**config.mk**
```make
export PLATFORM = asap7
export DESIGN_NAME = alu_arbiter
export DESIGN_NICKNAME = d
export VERILOG_FILES = /design/src/rtl/alu_arb_pkg.sv /design/src/rtl/alu_arb_grant.sv /design/src/rtl/alu_arbiter.sv
export SDC_FILE = /design/constraint.sdc
export NUM_CORES = 1
export LEC_CHECK = 0
export ABC_CLOCK_PERIOD_IN_PS = 560
export BUFFER_PORTS_ARGS = -buffer_cell BUFx4_ASAP7_75t_R
export CAP_MARGIN = 20
export CELL_PAD_IN_SITES_DETAIL_PLACEMENT = 1
export CELL_PAD_IN_SITES_GLOBAL_PLACEMENT = 1
export CORE_ASPECT_RATIO = 1.75
export CORE_MARGIN = 0.75
export CORE_UTILIZATION = 35
export CORNER = TC
export DETAILED_ROUTE_END_ITERATION = 16
export PLACE_DENSITY_LB_ADDON = 0.1
export SLEW_MARGIN = 30
export SYNTH_ARGS = -nofsm -noshare
export SYNTH_HDL_FRONTEND = slang
export SYNTH_SLANG_ARGS = --single-unit
```
**constraint.sdc**
```tcl
# times in ps, capacitances in fF
create_clock -name clk -period 560 [get_ports clk]
set_input_delay 28 -clock clk [delete_from_list [all_inputs] [get_ports clk]]
set_output_delay 28 -clock clk [all_outputs]
set_load 10 [all_outputs]
```
**src/rtl/alu_arb_pkg.sv**
```systemverilog
// Shared types and constants for the two-port ALU arbiter.
// Optional build macro: ALU_ARB_FIXED_PRIORITY_EN.
package alu_arb_pkg;

  typedef enum logic [1:0] {
    IDLE = 2'd0,
    EXEC = 2'd1,
    RESP = 2'd2
  } state_e;

  localparam int CNT_W = 4;

  localparam logic [2:0] CODE_ARITH = 3'b000;
  localparam logic [2:0] CODE_EQ    = 3'b001;
  localparam logic [2:0] CODE_LT    = 3'b010;
  localparam logic [2:0] CODE_GT    = 3'b011;
  localparam logic [2:0] CODE_CLX   = 3'b100;
  localparam logic [2:0] CODE_ADDI  = 3'b101;

  localparam logic [5:0] FN_ADD = 6'b100000;
  localparam logic [5:0] FN_SUB = 6'b100010;
  localparam logic [5:0] FN_AND = 6'b100100;
  localparam logic [5:0] FN_OR  = 6'b100101;

  // Counter preload; the settle window is clamped to 1..15 cycles.
  function automatic logic [CNT_W-1:0] settle_load(input int cycles);
    logic [CNT_W-1:0] v;
    if (cycles < 1) begin
      v = '0;
    end else if (cycles > 15) begin
      v = CNT_W'(14);
    end else begin
      v = CNT_W'(cycles - 1);
    end
    return v;
  endfunction

endpackage

```
**src/rtl/alu_arb_grant.sv**
```systemverilog
// Combinational two-way grant: round-robin by default,
// fixed port-0 priority with ALU_ARB_FIXED_PRIORITY_EN.
module alu_arb_grant
  import alu_arb_pkg::*;
(
  input  logic valid_0_i,
  input  logic valid_1_i,
  input  logic last_grant_i,
  output logic grant_0_o,
  output logic grant_1_o
);

`ifdef ALU_ARB_FIXED_PRIORITY_EN
  logic unused_last_grant;
  assign unused_last_grant = last_grant_i;
`endif

  always_comb begin
    grant_0_o = 1'b0;
    grant_1_o = 1'b0;
    unique case (1'b1)
      (valid_0_i && valid_1_i): begin
`ifdef ALU_ARB_FIXED_PRIORITY_EN
        grant_0_o = 1'b1;
`else
        // Tie goes to whichever port was not served last.
        grant_0_o = last_grant_i;
        grant_1_o = !last_grant_i;
`endif
      end
      (valid_0_i && !valid_1_i): grant_0_o = 1'b1;
      (!valid_0_i && valid_1_i): grant_1_o = 1'b1;
      default: ;
    endcase
  end

endmodule

```
**src/rtl/alu_arbiter.sv**
```systemverilog
// Shares one combinational ALU between two valid/ready requesters.
// Build macro ALU_ARB_FIXED_PRIORITY_EN selects fixed port-0 priority.
module alu_arbiter
  import alu_arb_pkg::*;
#(
  parameter int WIDTH         = 32,
  parameter int OP_W          = 6,
  parameter int CODE_W        = 3,
  parameter int SETTLE_CYCLES = 1
) (
  input  logic              clk,
  input  logic              reset,
  input  logic              req_valid_0,
  output logic              req_ready_0,
  input  logic [OP_W-1:0]   req_op_0,
  input  logic [CODE_W-1:0] req_code_0,
  input  logic [WIDTH-1:0]  req_a_0,
  input  logic [WIDTH-1:0]  req_b_0,
  input  logic              req_valid_1,
  output logic              req_ready_1,
  input  logic [OP_W-1:0]   req_op_1,
  input  logic [CODE_W-1:0] req_code_1,
  input  logic [WIDTH-1:0]  req_a_1,
  input  logic [WIDTH-1:0]  req_b_1,
  output logic              rsp_valid_0,
  input  logic              rsp_ready_0,
  output logic              rsp_valid_1,
  input  logic              rsp_ready_1,
  output logic [WIDTH-1:0]  rsp_data,
  output logic              rsp_zero,
  output logic [OP_W-1:0]   alu_operation,
  output logic [CODE_W-1:0] alu_code,
  output logic [WIDTH-1:0]  alu_a,
  output logic [WIDTH-1:0]  alu_b,
  input  logic [WIDTH-1:0]  alu_result,
  input  logic              alu_zero
);

  localparam logic [CNT_W-1:0] CNT_LOAD =
    settle_load(SETTLE_CYCLES);

  state_e            state_q, state_d;
  logic [CNT_W-1:0]  cnt_q, cnt_d;
  logic              last_q, last_d;
  logic              own_q, own_d;
  logic [OP_W-1:0]   op_q, op_d;
  logic [CODE_W-1:0] code_q, code_d;
  logic [WIDTH-1:0]  a_q, a_d;
  logic [WIDTH-1:0]  b_q, b_d;
  logic [WIDTH-1:0]  data_q, data_d;
  logic              zero_q, zero_d;
  logic              rv0_q, rv0_d;
  logic              rv1_q, rv1_d;

  logic gnt_0, gnt_1;
  logic rdy_0, rdy_1;
  logic hs_0, hs_1;
  logic rsp_take;

  alu_arb_grant u_grant (
    .valid_0_i    (req_valid_0),
    .valid_1_i    (req_valid_1),
    .last_grant_i (last_q),
    .grant_0_o    (gnt_0),
    .grant_1_o    (gnt_1)
  );

  // Ready is masked during reset so every output reads 0 there.
  assign rdy_0 = (state_q == IDLE) && gnt_0 && !reset;
  assign rdy_1 = (state_q == IDLE) && gnt_1 && !reset;
  assign hs_0  = rdy_0 && req_valid_0;
  assign hs_1  = rdy_1 && req_valid_1;

  assign rsp_take = own_q ? rsp_ready_1 : rsp_ready_0;

  always_comb begin
    state_d = state_q;
    cnt_d   = cnt_q;
    last_d  = last_q;
    own_d   = own_q;
    op_d    = op_q;
    code_d  = code_q;
    a_d     = a_q;
    b_d     = b_q;
    data_d  = data_q;
    zero_d  = zero_q;
    rv0_d   = rv0_q;
    rv1_d   = rv1_q;
    unique case (state_q)
      IDLE: begin
        if (hs_1) begin
          own_d   = 1'b1;
          op_d    = req_op_1;
          code_d  = req_code_1;
          a_d     = req_a_1;
          b_d     = req_b_1;
          cnt_d   = CNT_LOAD;
          state_d = EXEC;
        end else if (hs_0) begin
          own_d   = 1'b0;
          op_d    = req_op_0;
          code_d  = req_code_0;
          a_d     = req_a_0;
          b_d     = req_b_0;
          cnt_d   = CNT_LOAD;
          state_d = EXEC;
        end
      end
      EXEC: begin
        if (cnt_q != '0) begin
          cnt_d = cnt_q - 1'b1;
        end else begin
          data_d  = alu_result;
          zero_d  = alu_zero;
          rv0_d   = !own_q;
          rv1_d   = own_q;
          state_d = RESP;
        end
      end
      RESP: begin
        if (rsp_take) begin
          rv0_d   = 1'b0;
          rv1_d   = 1'b0;
          last_d  = own_q;
          state_d = IDLE;
        end
      end
      default: state_d = IDLE;
    endcase
  end

  always_ff @(posedge clk or posedge reset) begin
    if (reset) begin
      state_q <= IDLE;
      cnt_q   <= '0;
      last_q  <= 1'b1;
      own_q   <= 1'b0;
      op_q    <= '0;
      code_q  <= '0;
      a_q     <= '0;
      b_q     <= '0;
      data_q  <= '0;
      zero_q  <= 1'b0;
      rv0_q   <= 1'b0;
      rv1_q   <= 1'b0;
    end else begin
      state_q <= state_d;
      cnt_q   <= cnt_d;
      last_q  <= last_d;
      own_q   <= own_d;
      op_q    <= op_d;
      code_q  <= code_d;
      a_q     <= a_d;
      b_q     <= b_d;
      data_q  <= data_d;
      zero_q  <= zero_d;
      rv0_q   <= rv0_d;
      rv1_q   <= rv1_d;
    end
  end

  assign req_ready_0   = rdy_0;
  assign req_ready_1   = rdy_1;
  assign rsp_valid_0   = rv0_q;
  assign rsp_valid_1   = rv1_q;
  assign rsp_data      = data_q;
  assign rsp_zero      = zero_q;
  assign alu_operation = op_q;
  assign alu_code      = code_q;
  assign alu_a         = a_q;
  assign alu_b         = b_q;

endmodule

```
==> impl_results.html, run 1 <==
<table>
<tr><th>Metric</th><th>Value</th></tr>
<tr><th colspan="2">Status</th></tr>
<tr><td>Run status</td><td>finished clean</td></tr>
<tr><th colspan="2">STA</th></tr>
<tr><td>Final number of setup-violating endpoints</td><td>0</td></tr>
<tr><td>Worst Setup Slack, final</td><td>192 ps</td></tr>
<tr><td>Minimum clock period after layout</td><td>about 370 ps</td></tr>
<tr><td>Number of hold-slack violations in the final timing report</td><td>0</td></tr>
<tr><td>Clk_skew</td><td>~6.6 ps</td></tr>
<tr><td>Final cycle utilization of the critical path</td><td>about 66%</td></tr>
<tr><td>Accumulated negative setup slack</td><td>0 ps</td></tr>
<tr><td>RSZ-0062 raised after global routing</td><td>false</td></tr>
<tr><td>Final Max Slew Viols</td><td>0</td></tr>
<tr><td>Rel. slew slack</td><td>33.7%</td></tr>
<tr><td>Worst-case hold slack</td><td>between 1 and 1.5 ps</td></tr>
<tr><td>Worst Max-Slew Pin Slew</td><td>212 ps</td></tr>
<tr><td>Peak clock frequency supported by timing</td><td>roughly 2700 MHz</td></tr>
<tr><th colspan="2">Route</th></tr>
<tr><td>Final routed wirelength across all metal layers</td><td>2990 um</td></tr>
<tr><td>Total DRC errors in the routed layout</td><td>0</td></tr>
<tr><td>Remaining antenna violation count</td><td>0</td></tr>
<tr><td>Number of iterations in the first detailed-routing pass</td><td>4</td></tr>
<tr><td>Total via count after detailed routing</td><td>between 8000 and 9000</td></tr>
<tr><td>Iteration-0 DRC count of the detailed router</td><td>~180</td></tr>
<tr><td>Routed vias/inst</td><td>6.01</td></tr>
<tr><td>Post-DR wirelength/cell</td><td>~2.0 um</td></tr>
<tr><th colspan="2">Die</th></tr>
<tr><td>Die height</td><td>23.3 um</td></tr>
<tr><td>Std-Cell Core Area</td><td>approximately 270 um2</td></tr>
<tr><td>Total die area</td><td>around 330 um2</td></tr>
<tr><td>Initial Utilization</td><td>roughly 36%</td></tr>
<tr><td>Count of pins on the block boundary</td><td>roughly 300</td></tr>
<tr><td># rows</td><td>80</td></tr>
<tr><td>Die Width</td><td>between 10 and 15 um</td></tr>
<tr><th colspan="2">Placement</th></tr>
<tr><td>Setup Slack @ Placement</td><td>roughly 220 ps</td></tr>
<tr><td>Placer Congestion</td><td>about 0.55</td></tr>
<tr><td>Buffers added on ports</td><td>between 200 and 300</td></tr>
<tr><td>Detailed placement HPWL</td><td>just under 2000 um</td></tr>
<tr><th colspan="2">Power</th></tr>
<tr><td>Clock Power Share</td><td>approximately a fifth</td></tr>
<tr><td>Fraction of power consumed by combinational cells</td><td>55.7%</td></tr>
<tr><td>Lkg Pwr</td><td>0.128 uW</td></tr>
<tr><td>Post-layout power</td><td>2000 uW</td></tr>
<tr><td>Worst supply voltage drop on vdd</td><td>approximately 3.9 mV</td></tr>
<tr><td>Internal power summed over all cells</td><td>1110 uW</td></tr>
<tr><td>Fraction of power spent switching nets</td><td>around 44%</td></tr>
<tr><td>Sequential share of power</td><td>approximately 25%</td></tr>
<tr><td>Net load switching power</td><td>about 900 uW</td></tr>
<tr><td>Power per standard cell area</td><td>around 13000 nW/um2</td></tr>
<tr><th colspan="2">CTS</th></tr>
<tr><td>Buffer levels on the longest clock path</td><td>2</td></tr>
<tr><td>Clock edge transition at the registers on the reported setup and hold paths</td><td>between 10 and 15 ps</td></tr>
<tr><td>Buffer type at the clock tree root</td><td>BUFx8_ASAP7_75t_R</td></tr>
<tr><td>CTS sink count</td><td>around 120</td></tr>
<tr><td>Number of clock buffers inserted by TritonCTS</td><td>17</td></tr>
<tr><td>Number of cells upsized or downsized after cts</td><td>0</td></tr>
<tr><td>CTS H-tree depth</td><td>4</td></tr>
<tr><td>Later-pin clock latency in the skew report</td><td>79 ps</td></tr>
<tr><td>Clock tree from TritonCTS</td><td>done</td></tr>
<tr><th colspan="2">Cells and area</th></tr>
<tr><td>Fill cell count</td><td>between 2000 and 2500</td></tr>
<tr><td>Share of layout cells above drive strength 1</td><td>between 50% and 60%</td></tr>
<tr><td>Diode insertion count for antenna repair</td><td>0</td></tr>
<tr><td>Utilization after layout</td><td>58.8%</td></tr>
<tr><td>Area growth syn-to-layout</td><td>65.5%</td></tr>
<tr><td>Top library cells by usage in the layout, fill and taps aside</td><td>BUFx4_ASAP7_75t_R, BUFx2_ASAP7_75t_R, INVx1_ASAP7_75t_R</td></tr>
<tr><td>Commonest non-fill, non-tap cell in the layout</td><td>BUFx4_ASAP7_75t_R</td></tr>
<tr><td>Count of nets after finishing</td><td>1497</td></tr>
<tr><th colspan="2">Worst setup path</th></tr>
<tr><td>Data arrival, critical path</td><td>between 400 and 500 ps</td></tr>
<tr><td>Data required, critical path</td><td>around 630 ps</td></tr>
<tr><td>Critical Path End Type</td><td>flip-flop</td></tr>
<tr><td>Critical path launch point type</td><td>flip-flop</td></tr>
<tr><td>Crit-path max FO</td><td>67</td></tr>
<tr><td>Category of the most critical setup path</td><td>reg -&gt; reg</td></tr>
<tr><th colspan="2">Global routing</th></tr>
<tr><td>Overall overflow remaining after global route</td><td>0</td></tr>
<tr><td>Pin count of the biggest net entering global routing</td><td>117</td></tr>
<tr><td>First-pass GRT wire length</td><td>between 4000 and 5000 um</td></tr>
<tr><td>Total global routing track utilization</td><td>around 11%</td></tr>
<tr><td>Vias in the first global route</td><td>8977</td></tr>
<tr><th colspan="2">Synth</th></tr>
<tr><td>Post-synthesis async set-or-reset flop share</td><td>100%</td></tr>
<tr><td>Post-synth cell types</td><td>24</td></tr>
<tr><td>Flop and latch count out of synthesis</td><td>between 100 and 150</td></tr>
<tr><td>Commonest register cell after synthesis</td><td>DFFASRHQNx1_ASAP7_75t_R</td></tr>
<tr><td>Gate count of the mapped netlist</td><td>slightly below 700</td></tr>
<tr><td>Register area share after synthesis</td><td>between 40 and 50%</td></tr>
<tr><td>Warnings, synthesis</td><td>1</td></tr>
<tr><td>Netlist Area Pre-Place</td><td>between 90 and 100 um2</td></tr>
<tr><td>Post-Syn Area per Cell</td><td>0.139 um2</td></tr>
<tr><th colspan="2">Hold path</th></tr>
<tr><td>Type of the most critical hold path</td><td>in -&gt; async</td></tr>
<tr><th colspan="2">Run</th></tr>
<tr><td>Max-cap viol count</td><td>0</td></tr>
</table>
layer usage:
| metal | GRT usage [%] | routed length (um) |
|---|---|---|
| M2 | 22.2 | 1000 |
| M6 | 0 | 0 |
| M3 | 24.1 | 1520 |
| M7 | 0 | 0 |
| M5 | 4.37 | 147 |
| M4 | 5.01 | 317 |
cell usage after synthesis, types with 2 or more instances:
cell type	n	area share, %
AND3x1_ASAP7_75t_R	4	0.37
AO21x1_ASAP7_75t_R	3	0.28
AOI22x1_ASAP7_75t_R	74	11
BUFx2_ASAP7_75t_R	41	3.1
BUFx3_ASAP7_75t_R	4	0.37
BUFx4f_ASAP7_75t_R	7	0.86
BUFx6f_ASAP7_75t_R	6	0.92
DFFASRHQNx1_ASAP7_75t_R	116	46
INVx1_ASAP7_75t_R	188	8.6
INVx2_ASAP7_75t_R	3	0.18
NAND2x1_ASAP7_75t_R	2	0.18
NAND3x1_ASAP7_75t_R	2	0.34
NOR2x1_ASAP7_75t_R	3	0.28
OA211x2_ASAP7_75t_R	73	8.9
OA21x2_ASAP7_75t_R	34	3.6
OAI21x1_ASAP7_75t_R	78	9.6
OAI22x1_ASAP7_75t_R	3	0.46
OR2x2_ASAP7_75t_R	36	3.3
OR3x1_ASAP7_75t_R	4	0.37
OR4x1_ASAP7_75t_R	2	0.21
cell type report:
type                            instances  area (um2)  area share, %
Tie cell                              116        5.07           3.22
Inverter                              191        8.43           5.34
Sequential cell                       116        44.0           27.9
Multi-Input combinational cell        321        37.8           24.0
Clock inverter                          4       0.321          0.203
Tap cell                              160        4.67           2.96
Clock buffer                           27        7.16           4.54
Timing Repair Buffer                  549        50.3           31.9
registers in the layout, indices dropped and copies added, names as in the netlist, 2 cells and up:
name           count
alu_a             32
alu_b             32
alu_code           3
alu_operation      6
cnt_q              4
rsp_data          32
state_q            2
cells by family (layout without fill, tap and decap cells):
family                 after synthesis  in the layout  synth area share [%]
buffers and inverters              249            771                  14.1
DFF                                116            116                  46.2
other                                1            116                0.0459
and+or+nand+nor                     55             55                  5.31
AOI/OAI and AO/OA                  266            266                  34.4
repair_timing:
action	CTS	global route
endpoints found under the hold margin	108	35
hold buffers	235	4
setup buffers	0	0
worst max-delay path: stages (launching register included):
cell,delay (ps)
DFFASRHQNx1_ASAP7_75t_R,83
INVx2_ASAP7_75t_R,20
OR3x1_ASAP7_75t_R,72
BUFx10_ASAP7_75t_R,63
OAI21x1_ASAP7_75t_R,36
AOI22x1_ASAP7_75t_R,16
BUFx2_ASAP7_75t_R,29
worst paths after layout:
check / startpoint / endpoint / slack [ps] / depth (start not counted)
max in group asynchronous: reset / alu_a[25] / 432 / 6
min in group clk: req_b_1[1] / alu_b[1] / 3 / 4
hold reg to reg: alu_a[18] / alu_a[18] / 56 / 1
hold / removal: reset / cnt_q[3] / 1 / 4
setup reg to reg: state_q[0] / alu_a[11] / 192 / 6
setup / recovery: state_q[0] / alu_a[11] / 192 / 6
stage by stage:
| step | cell area, um2 | cells |
|---|---|---|
| 3_5_place_dp | 132 | 1212 |
| 2_1_floorplan | 100 | 802 |
| 4_1_cts | 157 | 1478 |
| 5_1_grt | 158 | 1484 |
| 3_3_place_gp | 131 | 1210 |
| 6_report | 158 | 1484 |
power groups by stage:
stage	clock (uW)	sequential, uW	combinational (uW)
floorplan	0	484	773
global placement	0	495	1030
detailed placement	0	496	1030
CTS	395	492	1110
global route	404	500	1150
finish	391	492	1110
(Power assumes the default switching activity.)
==> run 2, diff against run 1 <==
--- a/config.mk
+++ b/config.mk
@@ -5,14 +5,14 @@
 export SDC_FILE = /design/constraint.sdc
 export NUM_CORES = 1
 export LEC_CHECK = 0
-export ABC_CLOCK_PERIOD_IN_PS = 560
+export ABC_CLOCK_PERIOD_IN_PS = 340
 export BUFFER_PORTS_ARGS = -buffer_cell BUFx4_ASAP7_75t_R
 export CAP_MARGIN = 20
 export CELL_PAD_IN_SITES_DETAIL_PLACEMENT = 1
 export CELL_PAD_IN_SITES_GLOBAL_PLACEMENT = 1
 export CORE_ASPECT_RATIO = 1.75
 export CORE_MARGIN = 0.75
-export CORE_UTILIZATION = 35
+export CORE_UTILIZATION = 39
 export CORNER = TC
 export DETAILED_ROUTE_END_ITERATION = 16
 export PLACE_DENSITY_LB_ADDON = 0.1
==> constraint.sdc (replaced) <==
# times in ps, capacitances in fF
create_clock -name clk -period 340 [get_ports clk]
set_input_delay 17 -clock clk [delete_from_list [all_inputs] [get_ports clk]]
set_output_delay 17 -clock clk [all_outputs]
set_load 10 [all_outputs]
==> run 2 against run 1 <==
Count of clock-buffer cells in the layout did not move. Via count rose by 21%. Utilization up 12 points. Power rose by 66%. Flip-flop and latch count unchanged. Clock power increased by 24%. Critical endpoint is now alu_a[19].
==> impl_results.html, run 2 (synthesis gave the netlist of run 1 again) <==
<table>
<tr><th>Metric</th><th>Value</th></tr>
<tr><th colspan="2">CTS</th></tr>
<tr><td>Number of clock buffers inserted by TritonCTS</td><td>17 (unchanged)</td></tr>
<tr><td>Clock edge transition at the registers on the reported setup and hold paths</td><td>15 ps (+2 ps)</td></tr>
<tr><td>CTS H-tree depth</td><td>4 (unchanged)</td></tr>
<tr><td>CTS sink count</td><td>116 (unchanged)</td></tr>
<tr><td>Buffer levels on the longest clock path</td><td>2 (unchanged)</td></tr>
<tr><td>Clock tree from TritonCTS</td><td>done</td></tr>
<tr><td>Buffer type at the clock tree root</td><td>BUFx4_ASAP7_75t_R</td></tr>
<tr><td>Later-pin clock latency in the skew report</td><td>86 ps (+7 ps)</td></tr>
<tr><th colspan="2">Power</th></tr>
<tr><td>Post-layout power</td><td>3320 uW (+66%)</td></tr>
<tr><td>Internal power summed over all cells</td><td>1780 uW (+60%)</td></tr>
<tr><td>Fraction of power spent switching nets</td><td>46.4% (+2.0 points)</td></tr>
<tr><td>Fraction of power consumed by combinational cells</td><td>60.5% (+4.8 points)</td></tr>
<tr><td>Net load switching power</td><td>1540 uW (+74%)</td></tr>
<tr><td>Power per standard cell area</td><td>19500 nW/um2 (+54%)</td></tr>
<tr><td>Worst supply voltage drop on vdd</td><td>4.86 mV (+25%)</td></tr>
<tr><td>Sequential share of power</td><td>24.9% (+0.2 points)</td></tr>
<tr><td>Clock Power Share</td><td>14.6% (-5.0 points)</td></tr>
<tr><td>Lkg Pwr</td><td>0.140 uW (+9.5%)</td></tr>
<tr><th colspan="2">Die</th></tr>
<tr><td>Die Width</td><td>13.3 um (-4.7%)</td></tr>
<tr><td>Count of pins on the block boundary</td><td>295 (unchanged)</td></tr>
<tr><td># rows</td><td>76 (-5.0%)</td></tr>
<tr><td>Die height</td><td>22.2 um (-4.9%)</td></tr>
<tr><td>Initial Utilization</td><td>39.4% (+3.9 points)</td></tr>
<tr><td>Std-Cell Core Area</td><td>242 um2 (-10%)</td></tr>
<tr><td>Total die area</td><td>295 um2 (-9.4%)</td></tr>
<tr><th colspan="2">Worst setup path</th></tr>
<tr><td>Data required, critical path</td><td>406 ps (-223 ps)</td></tr>
<tr><td>Category of the most critical setup path</td><td>reg -&gt; reg</td></tr>
<tr><td>Worst-path cell chain</td><td>OAI21x1 -&gt; BUFx24 -&gt; OA211x2 -&gt; AOI22x1 -&gt; BUFx2</td></tr>
<tr><td>Critical path launch point type</td><td>flip-flop</td></tr>
<tr><td>Buffering stage count on the worst path with inverters included</td><td>2 (-1)</td></tr>
<tr><td>Kind of cell with the highest combined delay on the critical path</td><td>compound AO/OA/AOI/OAI gates</td></tr>
<tr><td>Slowest-stage cell, CP</td><td>DFFASRHQNx1_ASAP7_75t_R</td></tr>
<tr><td>Highest cell delay on the worst timing path</td><td>75 ps (-8 ps)</td></tr>
<tr><td>Data arrival, critical path</td><td>394 ps (-42 ps)</td></tr>
<tr><td>Crit-path max FO</td><td>75 (+12%)</td></tr>
<tr><td>Critical Path End Type</td><td>flip-flop</td></tr>
<tr><th colspan="2">Run</th></tr>
<tr><td>Max-cap viol count</td><td>0 (unchanged)</td></tr>
<tr><th colspan="2">Route</th></tr>
<tr><td>Total via count after detailed routing</td><td>10800 (+21%)</td></tr>
<tr><td>Routed vias/inst</td><td>6.44 (+7.2%)</td></tr>
<tr><td>Iteration-0 DRC count of the detailed router</td><td>200 (+10%)</td></tr>
<tr><td>Total DRC errors in the routed layout</td><td>0 (unchanged)</td></tr>
<tr><td>Remaining antenna violation count</td><td>0 (unchanged)</td></tr>
<tr><td>Final routed wirelength across all metal layers</td><td>4140 um (+39%)</td></tr>
<tr><td>Number of iterations in the first detailed-routing pass</td><td>4 (unchanged)</td></tr>
<tr><td>Post-DR wirelength/cell</td><td>2.48 um (+23%)</td></tr>
<tr><th colspan="2">STA</th></tr>
<tr><td>Accumulated negative setup slack</td><td>0 ps (unchanged)</td></tr>
<tr><td>Worst-case hold slack</td><td>2.54 ps (+1.51 ps)</td></tr>
<tr><td>Final number of setup-violating endpoints</td><td>0 (unchanged)</td></tr>
<tr><td>Peak clock frequency supported by timing</td><td>3040 MHz (+12%)</td></tr>
<tr><td>Final Max Slew Viols</td><td>0 (unchanged)</td></tr>
<tr><td>RSZ-0062 raised after global routing</td><td>false</td></tr>
<tr><td>Worst Setup Slack, final</td><td>11.4 ps (-181 ps)</td></tr>
<tr><td>Final cycle utilization of the critical path</td><td>96.7% (+31 points)</td></tr>
<tr><td>Rel. slew slack</td><td>42.5% (+8.8 points)</td></tr>
<tr><td>Worst Max-Slew Pin Slew</td><td>184 ps (-28.2 ps)</td></tr>
<tr><td>Number of hold-slack violations in the final timing report</td><td>0 (unchanged)</td></tr>
<tr><td>Clk_skew</td><td>9.18 ps (+2.59 ps)</td></tr>
<tr><td>Minimum clock period after layout</td><td>329 ps (-39.2 ps)</td></tr>
<tr><th colspan="2">Global routing</th></tr>
<tr><td>Vias in the first global route</td><td>9343 (+4.1%)</td></tr>
<tr><td>GR Util M3</td><td>29.7% (+5.6 points)</td></tr>
<tr><td>M4 track demand over resource</td><td>5.42% (+0.41 points)</td></tr>
<tr><td>Total global routing track utilization</td><td>13.5% (+2.1 points)</td></tr>
<tr><td>Pin count of the biggest net entering global routing</td><td>117 (unchanged)</td></tr>
<tr><td>First-pass GRT wire length</td><td>4970 um (+7.4%)</td></tr>
<tr><td>M2 Track Usage GR</td><td>26.4% (+4.2 points)</td></tr>
<tr><td>Global routing's busiest layer</td><td>M3</td></tr>
<tr><td>Overall overflow remaining after global route</td><td>0 (unchanged)</td></tr>
<tr><th colspan="2">Cells and area</th></tr>
<tr><td>Diode insertion count for antenna repair</td><td>0 (unchanged)</td></tr>
<tr><td>Area growth syn-to-layout</td><td>78.8%</td></tr>
<tr><td>Number of standard cells in the final layout excluding fillers</td><td>1670 (+13%)</td></tr>
<tr><td>Commonest non-fill, non-tap cell in the layout</td><td>BUFx2_ASAP7_75t_R</td></tr>
<tr><td>Top library cells by usage in the layout, fill and taps aside</td><td>BUFx2_ASAP7_75t_R, BUFx4_ASAP7_75t_R, INVx1_ASAP7_75t_R</td></tr>
<tr><td>Count of nets after finishing</td><td>1690 (+13%)</td></tr>
<tr><td>Share of layout cells above drive strength 1</td><td>60.7% (+5.8 points)</td></tr>
<tr><th colspan="2">Status</th></tr>
<tr><td>Run status</td><td>finished clean</td></tr>
<tr><th colspan="2">Placement</th></tr>
<tr><td>Detailed placement HPWL</td><td>2020 um (+2.7%)</td></tr>
<tr><td>Placed cell count</td><td>1213 (+0.083%)</td></tr>
<tr><td>Setup Slack @ Placement</td><td>58.5 ps (-166 ps)</td></tr>
<tr><td>Placer Congestion</td><td>0.558 (+2.2%)</td></tr>
<tr><td>Buffers added on ports</td><td>294 (unchanged)</td></tr>
<tr><th colspan="2">Hold path</th></tr>
<tr><td>Type of the most critical hold path</td><td>in -&gt; reg</td></tr>
</table>
[run 2: cell count changes in the layout (fill, tap and decap cells not counted), sizes merged]
cell,before,now
BUF,576,769
INV,195,196
[run 2: final timing paths]
path	startpoint	endpoint	slack, ps	cells after the start
worst min register to register	rsp_valid_1	rsp_valid_1	60	1
worst max register to register	last_q	alu_a[19]	11	5
worst min-delay path	req_b_1[14]	alu_b[14]	3	5
min in group asynchronous	reset	state_q[1]	13	6
max in group asynchronous	reset	alu_a[25]	229	7
worst max-delay path	last_q	alu_a[19]	11	5
[run 2: layer usage]
metal / wire (um) / up-vias
M5: 187 / 0
M4: 431 / 174
M3: 2240 / 899
M7: 0 / -
M6: 0 / 0
M1: - / 3775
M2: 1280 / 5910
[run 2: power groups by stage]
stage                     Sequential, uW  Combinational, uW  Clock [uW]
after detailed placement             816               1720           0
after floorplan                      796               1270           0
after global routing                 832               2060         501
after global placement               814               1710           0
after CTS                            808               1890         482
final                                825               2010         485
[run 2: final cells by class]
| cell class | instances | area (um2) |
|---|---|---|
| repair buffers | 742 | 65.2 |
| clock buffers | 27 | 5.03 |
| well taps | 152 | 4.43 |
| clock inverters | 5 | 0.394 |
| multi-input cells | 321 | 37.8 |
| tie cells | 116 | 5.07 |
| inverters | 191 | 8.43 |
| flip-flops and latches | 116 | 44.0 |
| fillers | 2079 | 71.2 |
[run 2: worst reg2reg max path: stages, from the launching register on]
cell and delay (ps):
DFFASRHQNx1_ASAP7_75t_R 75, OAI21x1_ASAP7_75t_R 27, BUFx24_ASAP7_75t_R 37, OA211x2_ASAP7_75t_R 128, AOI22x1_ASAP7_75t_R 19, BUFx2_ASAP7_75t_R 23
[run 2: timing repair]
action                                  in CTS  in global routing
hold buffers                               252                166
endpoints found under the hold margin      157                126
endpoints found under the setup margin       1                  1
resized for setup                            1                  3
pin swaps                                    0                  2
setup buffers                                1                  4
[run 2: metrics by stage]
step / utilization (%) / area (um2)
after global routing: 70.5 / 170
final: 70.5 / 170
after floorplan: - / 100
after detailed placement: 55.1 / 133
after global placement: 55.1 / 133
after CTS: 65.0 / 157
==> run 3, diff against run 2 <==
--- a/config.mk
+++ b/config.mk
@@ -5,14 +5,14 @@
 export SDC_FILE = /design/constraint.sdc
 export NUM_CORES = 1
 export LEC_CHECK = 0
-export ABC_CLOCK_PERIOD_IN_PS = 340
+export ABC_CLOCK_PERIOD_IN_PS = 300
 export BUFFER_PORTS_ARGS = -buffer_cell BUFx4_ASAP7_75t_R
 export CAP_MARGIN = 20
-export CELL_PAD_IN_SITES_DETAIL_PLACEMENT = 1
+export CELL_PAD_IN_SITES_DETAIL_PLACEMENT = 0
 export CELL_PAD_IN_SITES_GLOBAL_PLACEMENT = 1
 export CORE_ASPECT_RATIO = 1.75
 export CORE_MARGIN = 0.75
-export CORE_UTILIZATION = 39
+export CORE_UTILIZATION = 35
 export CORNER = TC
 export DETAILED_ROUTE_END_ITERATION = 16
 export PLACE_DENSITY_LB_ADDON = 0.1
==> constraint.sdc (replaced) <==
# times in ps, capacitances in fF
create_clock -name clk -period 300 [get_ports clk]
set_input_delay 15 -clock clk [delete_from_list [all_inputs] [get_ports clk]]
set_output_delay 15 -clock clk [all_outputs]
set_load 10 [all_outputs]
==> run 3 against run 2 <==
Clock skew down 3.3 ps. Sequential share of layout area up 0.23 points. Maximum frequency up 9.9%. Critical endpoint is now alu_a[13].
==> impl_results.html, run 3 (synthesis gave the netlist of run 1 again) <==
<table>
<tr><th>Metric</th><th>Value</th></tr>
<tr><th colspan="2">Worst setup path</th></tr>
<tr><td>Destination of the critical timing path</td><td>alu_a[13]</td></tr>
<tr><td>Data arrival, critical path</td><td>368 ps (-27 ps)</td></tr>
<tr><td>Critical path launch point type</td><td>flip-flop</td></tr>
<tr><td>Critical Path End Type</td><td>flip-flop</td></tr>
<tr><td>Crit-path max FO</td><td>37 (-51%)</td></tr>
<tr><td>Capture instance of the worst register-to-register path</td><td>alu_a[13]</td></tr>
<tr><td>R2R Setup Slk</td><td>0.9 ps (-10 ps)</td></tr>
<tr><td>Count of cells along the worst register-to-register path</td><td>8 (+3)</td></tr>
<tr><td>Category of the most critical setup path</td><td>reg -&gt; reg</td></tr>
<tr><td>Data required, critical path</td><td>369 ps (-37 ps)</td></tr>
<tr><td>Worst flop-to-flop path startpoint</td><td>state_q[1]</td></tr>
<tr><td>Start point of the critical path</td><td>state_q[1]</td></tr>
<tr><th colspan="2">Global routing</th></tr>
<tr><td>Pin count of the biggest net entering global routing</td><td>117 (unchanged)</td></tr>
<tr><td>M4 track demand over resource</td><td>4.69% (-0.73 points)</td></tr>
<tr><td>First-pass GRT wire length</td><td>4340 um (-13%)</td></tr>
<tr><td>Total global routing track utilization</td><td>10.6% (-2.9 points)</td></tr>
<tr><td>GR Util M3</td><td>22.0% (-7.7 points)</td></tr>
<tr><td>Overall overflow remaining after global route</td><td>0 (unchanged)</td></tr>
<tr><td>Vias in the first global route</td><td>8629 (-7.6%)</td></tr>
<tr><td>Global routing's busiest layer</td><td>M3</td></tr>
<tr><td>M2 Track Usage GR</td><td>21.2% (-5.2 points)</td></tr>
<tr><th colspan="2">STA</th></tr>
<tr><td>Clk_skew</td><td>5.83 ps (-3.35 ps)</td></tr>
<tr><td>Final Max Slew Viols</td><td>0 (unchanged)</td></tr>
<tr><td>Worst Setup Slack, final</td><td>0.929 ps (-10.4 ps)</td></tr>
<tr><td>Final number of setup-violating endpoints</td><td>0 (unchanged)</td></tr>
<tr><td>Rel. slew slack</td><td>65.7% (+23 points)</td></tr>
<tr><td>Worst Max-Slew Pin Slew</td><td>110 ps (-74.1 ps)</td></tr>
<tr><td>Number of hold-slack violations in the final timing report</td><td>0 (unchanged)</td></tr>
<tr><td>Minimum clock period after layout</td><td>299 ps (-29.6 ps)</td></tr>
<tr><td>Peak clock frequency supported by timing</td><td>3340 MHz (+9.9%)</td></tr>
<tr><td>Final cycle utilization of the critical path</td><td>99.7% (+3.0 points)</td></tr>
<tr><td>RSZ-0062 raised after global routing</td><td>true</td></tr>
<tr><th colspan="2">Route</th></tr>
<tr><td>Total via count after detailed routing</td><td>9407 (-13%)</td></tr>
<tr><td>Iteration-0 DRC count of the detailed router</td><td>169 (-16%)</td></tr>
<tr><td>Number of iterations in the first detailed-routing pass</td><td>4 (unchanged)</td></tr>
<tr><td>Remaining antenna violation count</td><td>0 (unchanged)</td></tr>
<tr><td>Final routed wirelength across all metal layers</td><td>2880 um (-30%)</td></tr>
<tr><td>Routed vias/inst</td><td>5.79 (-10%)</td></tr>
<tr><td>Post-DR wirelength/cell</td><td>1.77 um (-28%)</td></tr>
<tr><td>Total DRC errors in the routed layout</td><td>0 (unchanged)</td></tr>
<tr><th colspan="2">Die</th></tr>
<tr><td>Total die area</td><td>326 um2 (+10%)</td></tr>
<tr><td>Die Width</td><td>14.0 um (+4.9%)</td></tr>
<tr><td>Die height</td><td>23.3 um (+5.2%)</td></tr>
<tr><td># rows</td><td>80 (+5.3%)</td></tr>
<tr><td>Std-Cell Core Area</td><td>268 um2 (+11%)</td></tr>
<tr><td>Initial Utilization</td><td>35.5% (-3.9 points)</td></tr>
<tr><td>Count of pins on the block boundary</td><td>295 (unchanged)</td></tr>
<tr><th colspan="2">Power</th></tr>
<tr><td>Fraction of power consumed by combinational cells</td><td>56.9% (-3.6 points)</td></tr>
<tr><td>Lkg Pwr</td><td>0.140 uW (+0.12%)</td></tr>
<tr><td>Worst supply voltage drop on vdd</td><td>7.13 mV (+47%)</td></tr>
<tr><td>Fraction of power spent switching nets</td><td>43.8% (-2.6 points)</td></tr>
<tr><td>Net load switching power</td><td>1650 uW (+7.3%)</td></tr>
<tr><td>Clock Power Share</td><td>18.8% (+4.2 points)</td></tr>
<tr><td>Power per standard cell area</td><td>22400 nW/um2 (+15%)</td></tr>
<tr><td>Internal power summed over all cells</td><td>2120 uW (+19%)</td></tr>
<tr><td>Sequential share of power</td><td>24.3% (-0.6 points)</td></tr>
<tr><th colspan="2">Cells and area</th></tr>
<tr><td>Multi-input logic area</td><td>37.8 um2 (about the same)</td></tr>
<tr><td>Area growth syn-to-layout</td><td>77.3%</td></tr>
<tr><td>Diode insertion count for antenna repair</td><td>0 (unchanged)</td></tr>
<tr><td>Count of nets after finishing</td><td>1640 (-3.0%)</td></tr>
<tr><td>Share of layout cells above drive strength 1</td><td>59.4% (-1.3 points)</td></tr>
<tr><td>Fill cell count</td><td>1513 (-27%)</td></tr>
<tr><td>Register area</td><td>44.0 um2 (unchanged)</td></tr>
<tr><td>Utilization after layout</td><td>62.9% (-7.6 points)</td></tr>
<tr><td>Top library cells by usage in the layout, fill and taps aside</td><td>BUFx2_ASAP7_75t_R, BUFx4_ASAP7_75t_R, INVx1_ASAP7_75t_R</td></tr>
<tr><td>Commonest non-fill, non-tap cell in the layout</td><td>BUFx2_ASAP7_75t_R</td></tr>
<tr><th colspan="2">CTS</th></tr>
<tr><td>CTS sink count</td><td>116 (unchanged)</td></tr>
<tr><td>Buffer type at the clock tree root</td><td>BUFx8_ASAP7_75t_R</td></tr>
<tr><td>Clock tree from TritonCTS</td><td>done</td></tr>
<tr><td>Number of clock buffers inserted by TritonCTS</td><td>17 (unchanged)</td></tr>
<tr><td>CTS H-tree depth</td><td>4 (unchanged)</td></tr>
<tr><td>Buffer levels on the longest clock path</td><td>2 (unchanged)</td></tr>
<tr><td>Clock edge transition at the registers on the reported setup and hold paths</td><td>12 ps (-3 ps)</td></tr>
<tr><td>Later-pin clock latency in the skew report</td><td>78 ps (-8 ps)</td></tr>
<tr><th colspan="2">Placement</th></tr>
<tr><td>Detailed placement HPWL</td><td>1900 um (-5.9%)</td></tr>
<tr><td>Setup Slack @ Placement</td><td>30.6 ps (-28.0 ps)</td></tr>
<tr><td>Placer Congestion</td><td>0.545 (-2.3%)</td></tr>
<tr><td>Buffers added on ports</td><td>294 (unchanged)</td></tr>
<tr><th colspan="2">Hold path</th></tr>
<tr><td>Startpoint of the tightest hold check path</td><td>req_valid_0</td></tr>
<tr><td>Type of the most critical hold path</td><td>in -&gt; reg</td></tr>
<tr><th colspan="2">Run</th></tr>
<tr><td>Max-cap viol count</td><td>0 (unchanged)</td></tr>
<tr><th colspan="2">Status</th></tr>
<tr><td>Run status</td><td>finished clean</td></tr>
</table>
## run 3: per-stage QoR
step | area [um2] | setup TNS [ps] | hold WS, ps | total power [uW] | cells
4_1_cts | 159 | -2.53 | -38.0 | 3760 | 1503
6_report | 169 | 0 | 0.461 | 3780 | 1626
3_5_place_dp | 133 | 0 | 44.7 | 2860 | 1218
2_1_floorplan | 100 | 0 | 18.3 | 2340 | 802
3_3_place_gp | 133 | 0 | 44.3 | 2860 | 1218
5_1_grt | 169 | -3.36 | 0.365 | 3890 | 1626
## run 3: worst min path at each step
| stage | cells past startpoint | slack, ps | to |
|---|---|---|---|
| final | 5 | 0.5 | own_q |
| after floorplan | 2 | 18 | alu_a[0] |
| after global routing | 5 | 0.4 | alu_b[18] |
| after detailed placement | 3 | 45 | alu_b[0] |
| after global placement | 3 | 44 | alu_b[9] |
| after CTS | 3 | -38 | alu_b[18] |
## run 3: cell type report
class | instances | share of cell area [%]
clock buffer | 29 | 4.26
multi-input combinational | 321 | 22.4
clock inverter | 1 | 0.0432
sequential | 116 | 26.0
timing repair buffer | 692 | 36.5
tap | 160 | 2.76
tie | 116 | 3.01
inverter | 191 | 4.99
## run 3: metal layers
| metal | up-vias | wire length [um] | part of all wire (%) |
|---|---|---|---|
| M2 | 5031 | 952 | 33 |
| M4 | 142 | 319 | 11 |
| M3 | 561 | 1480 | 51 |
| M1 | 3673 | - | - |
| M6 | 0 | 0 | 0 |
| M7 | - | 0 | 0 |
| M5 | 0 | 135 | 4.7 |
## run 3: power by group through the flow
stage	clock network, uW	registers, uW	logic [uW]
finish	708	917	2150
global route	734	930	2220
CTS	718	915	2130
detailed placement	0	924	1930
global placement	0	923	1930
floorplan	0	902	1440
## run 3: timing repair
item | 4_1_cts | 5_1_grt
cloned | 0 | 1
resized for setup | 3 | 3
endpoints found under the setup margin | 2 | 43
pin swaps | 2 | 29
hold buffers | 252 | 136
endpoints found under the hold margin | 110 | 86
setup buffers | 4 | 9
## run 3: worst max-delay path, stage by stage (launching register included)
cell	delay, ps
DFFASRHQNx1_ASAP7_75t_R	70
INVx2_ASAP7_75t_R	15
OR3x1_ASAP7_75t_R	37
BUFx3_ASAP7_75t_R	25
BUFx10_ASAP7_75t_R	29
OAI21x1_ASAP7_75t_R	27
BUFx2_ASAP7_75t_R	24
AOI22x1_ASAP7_75t_R	10
BUFx2_ASAP7_75t_R	25
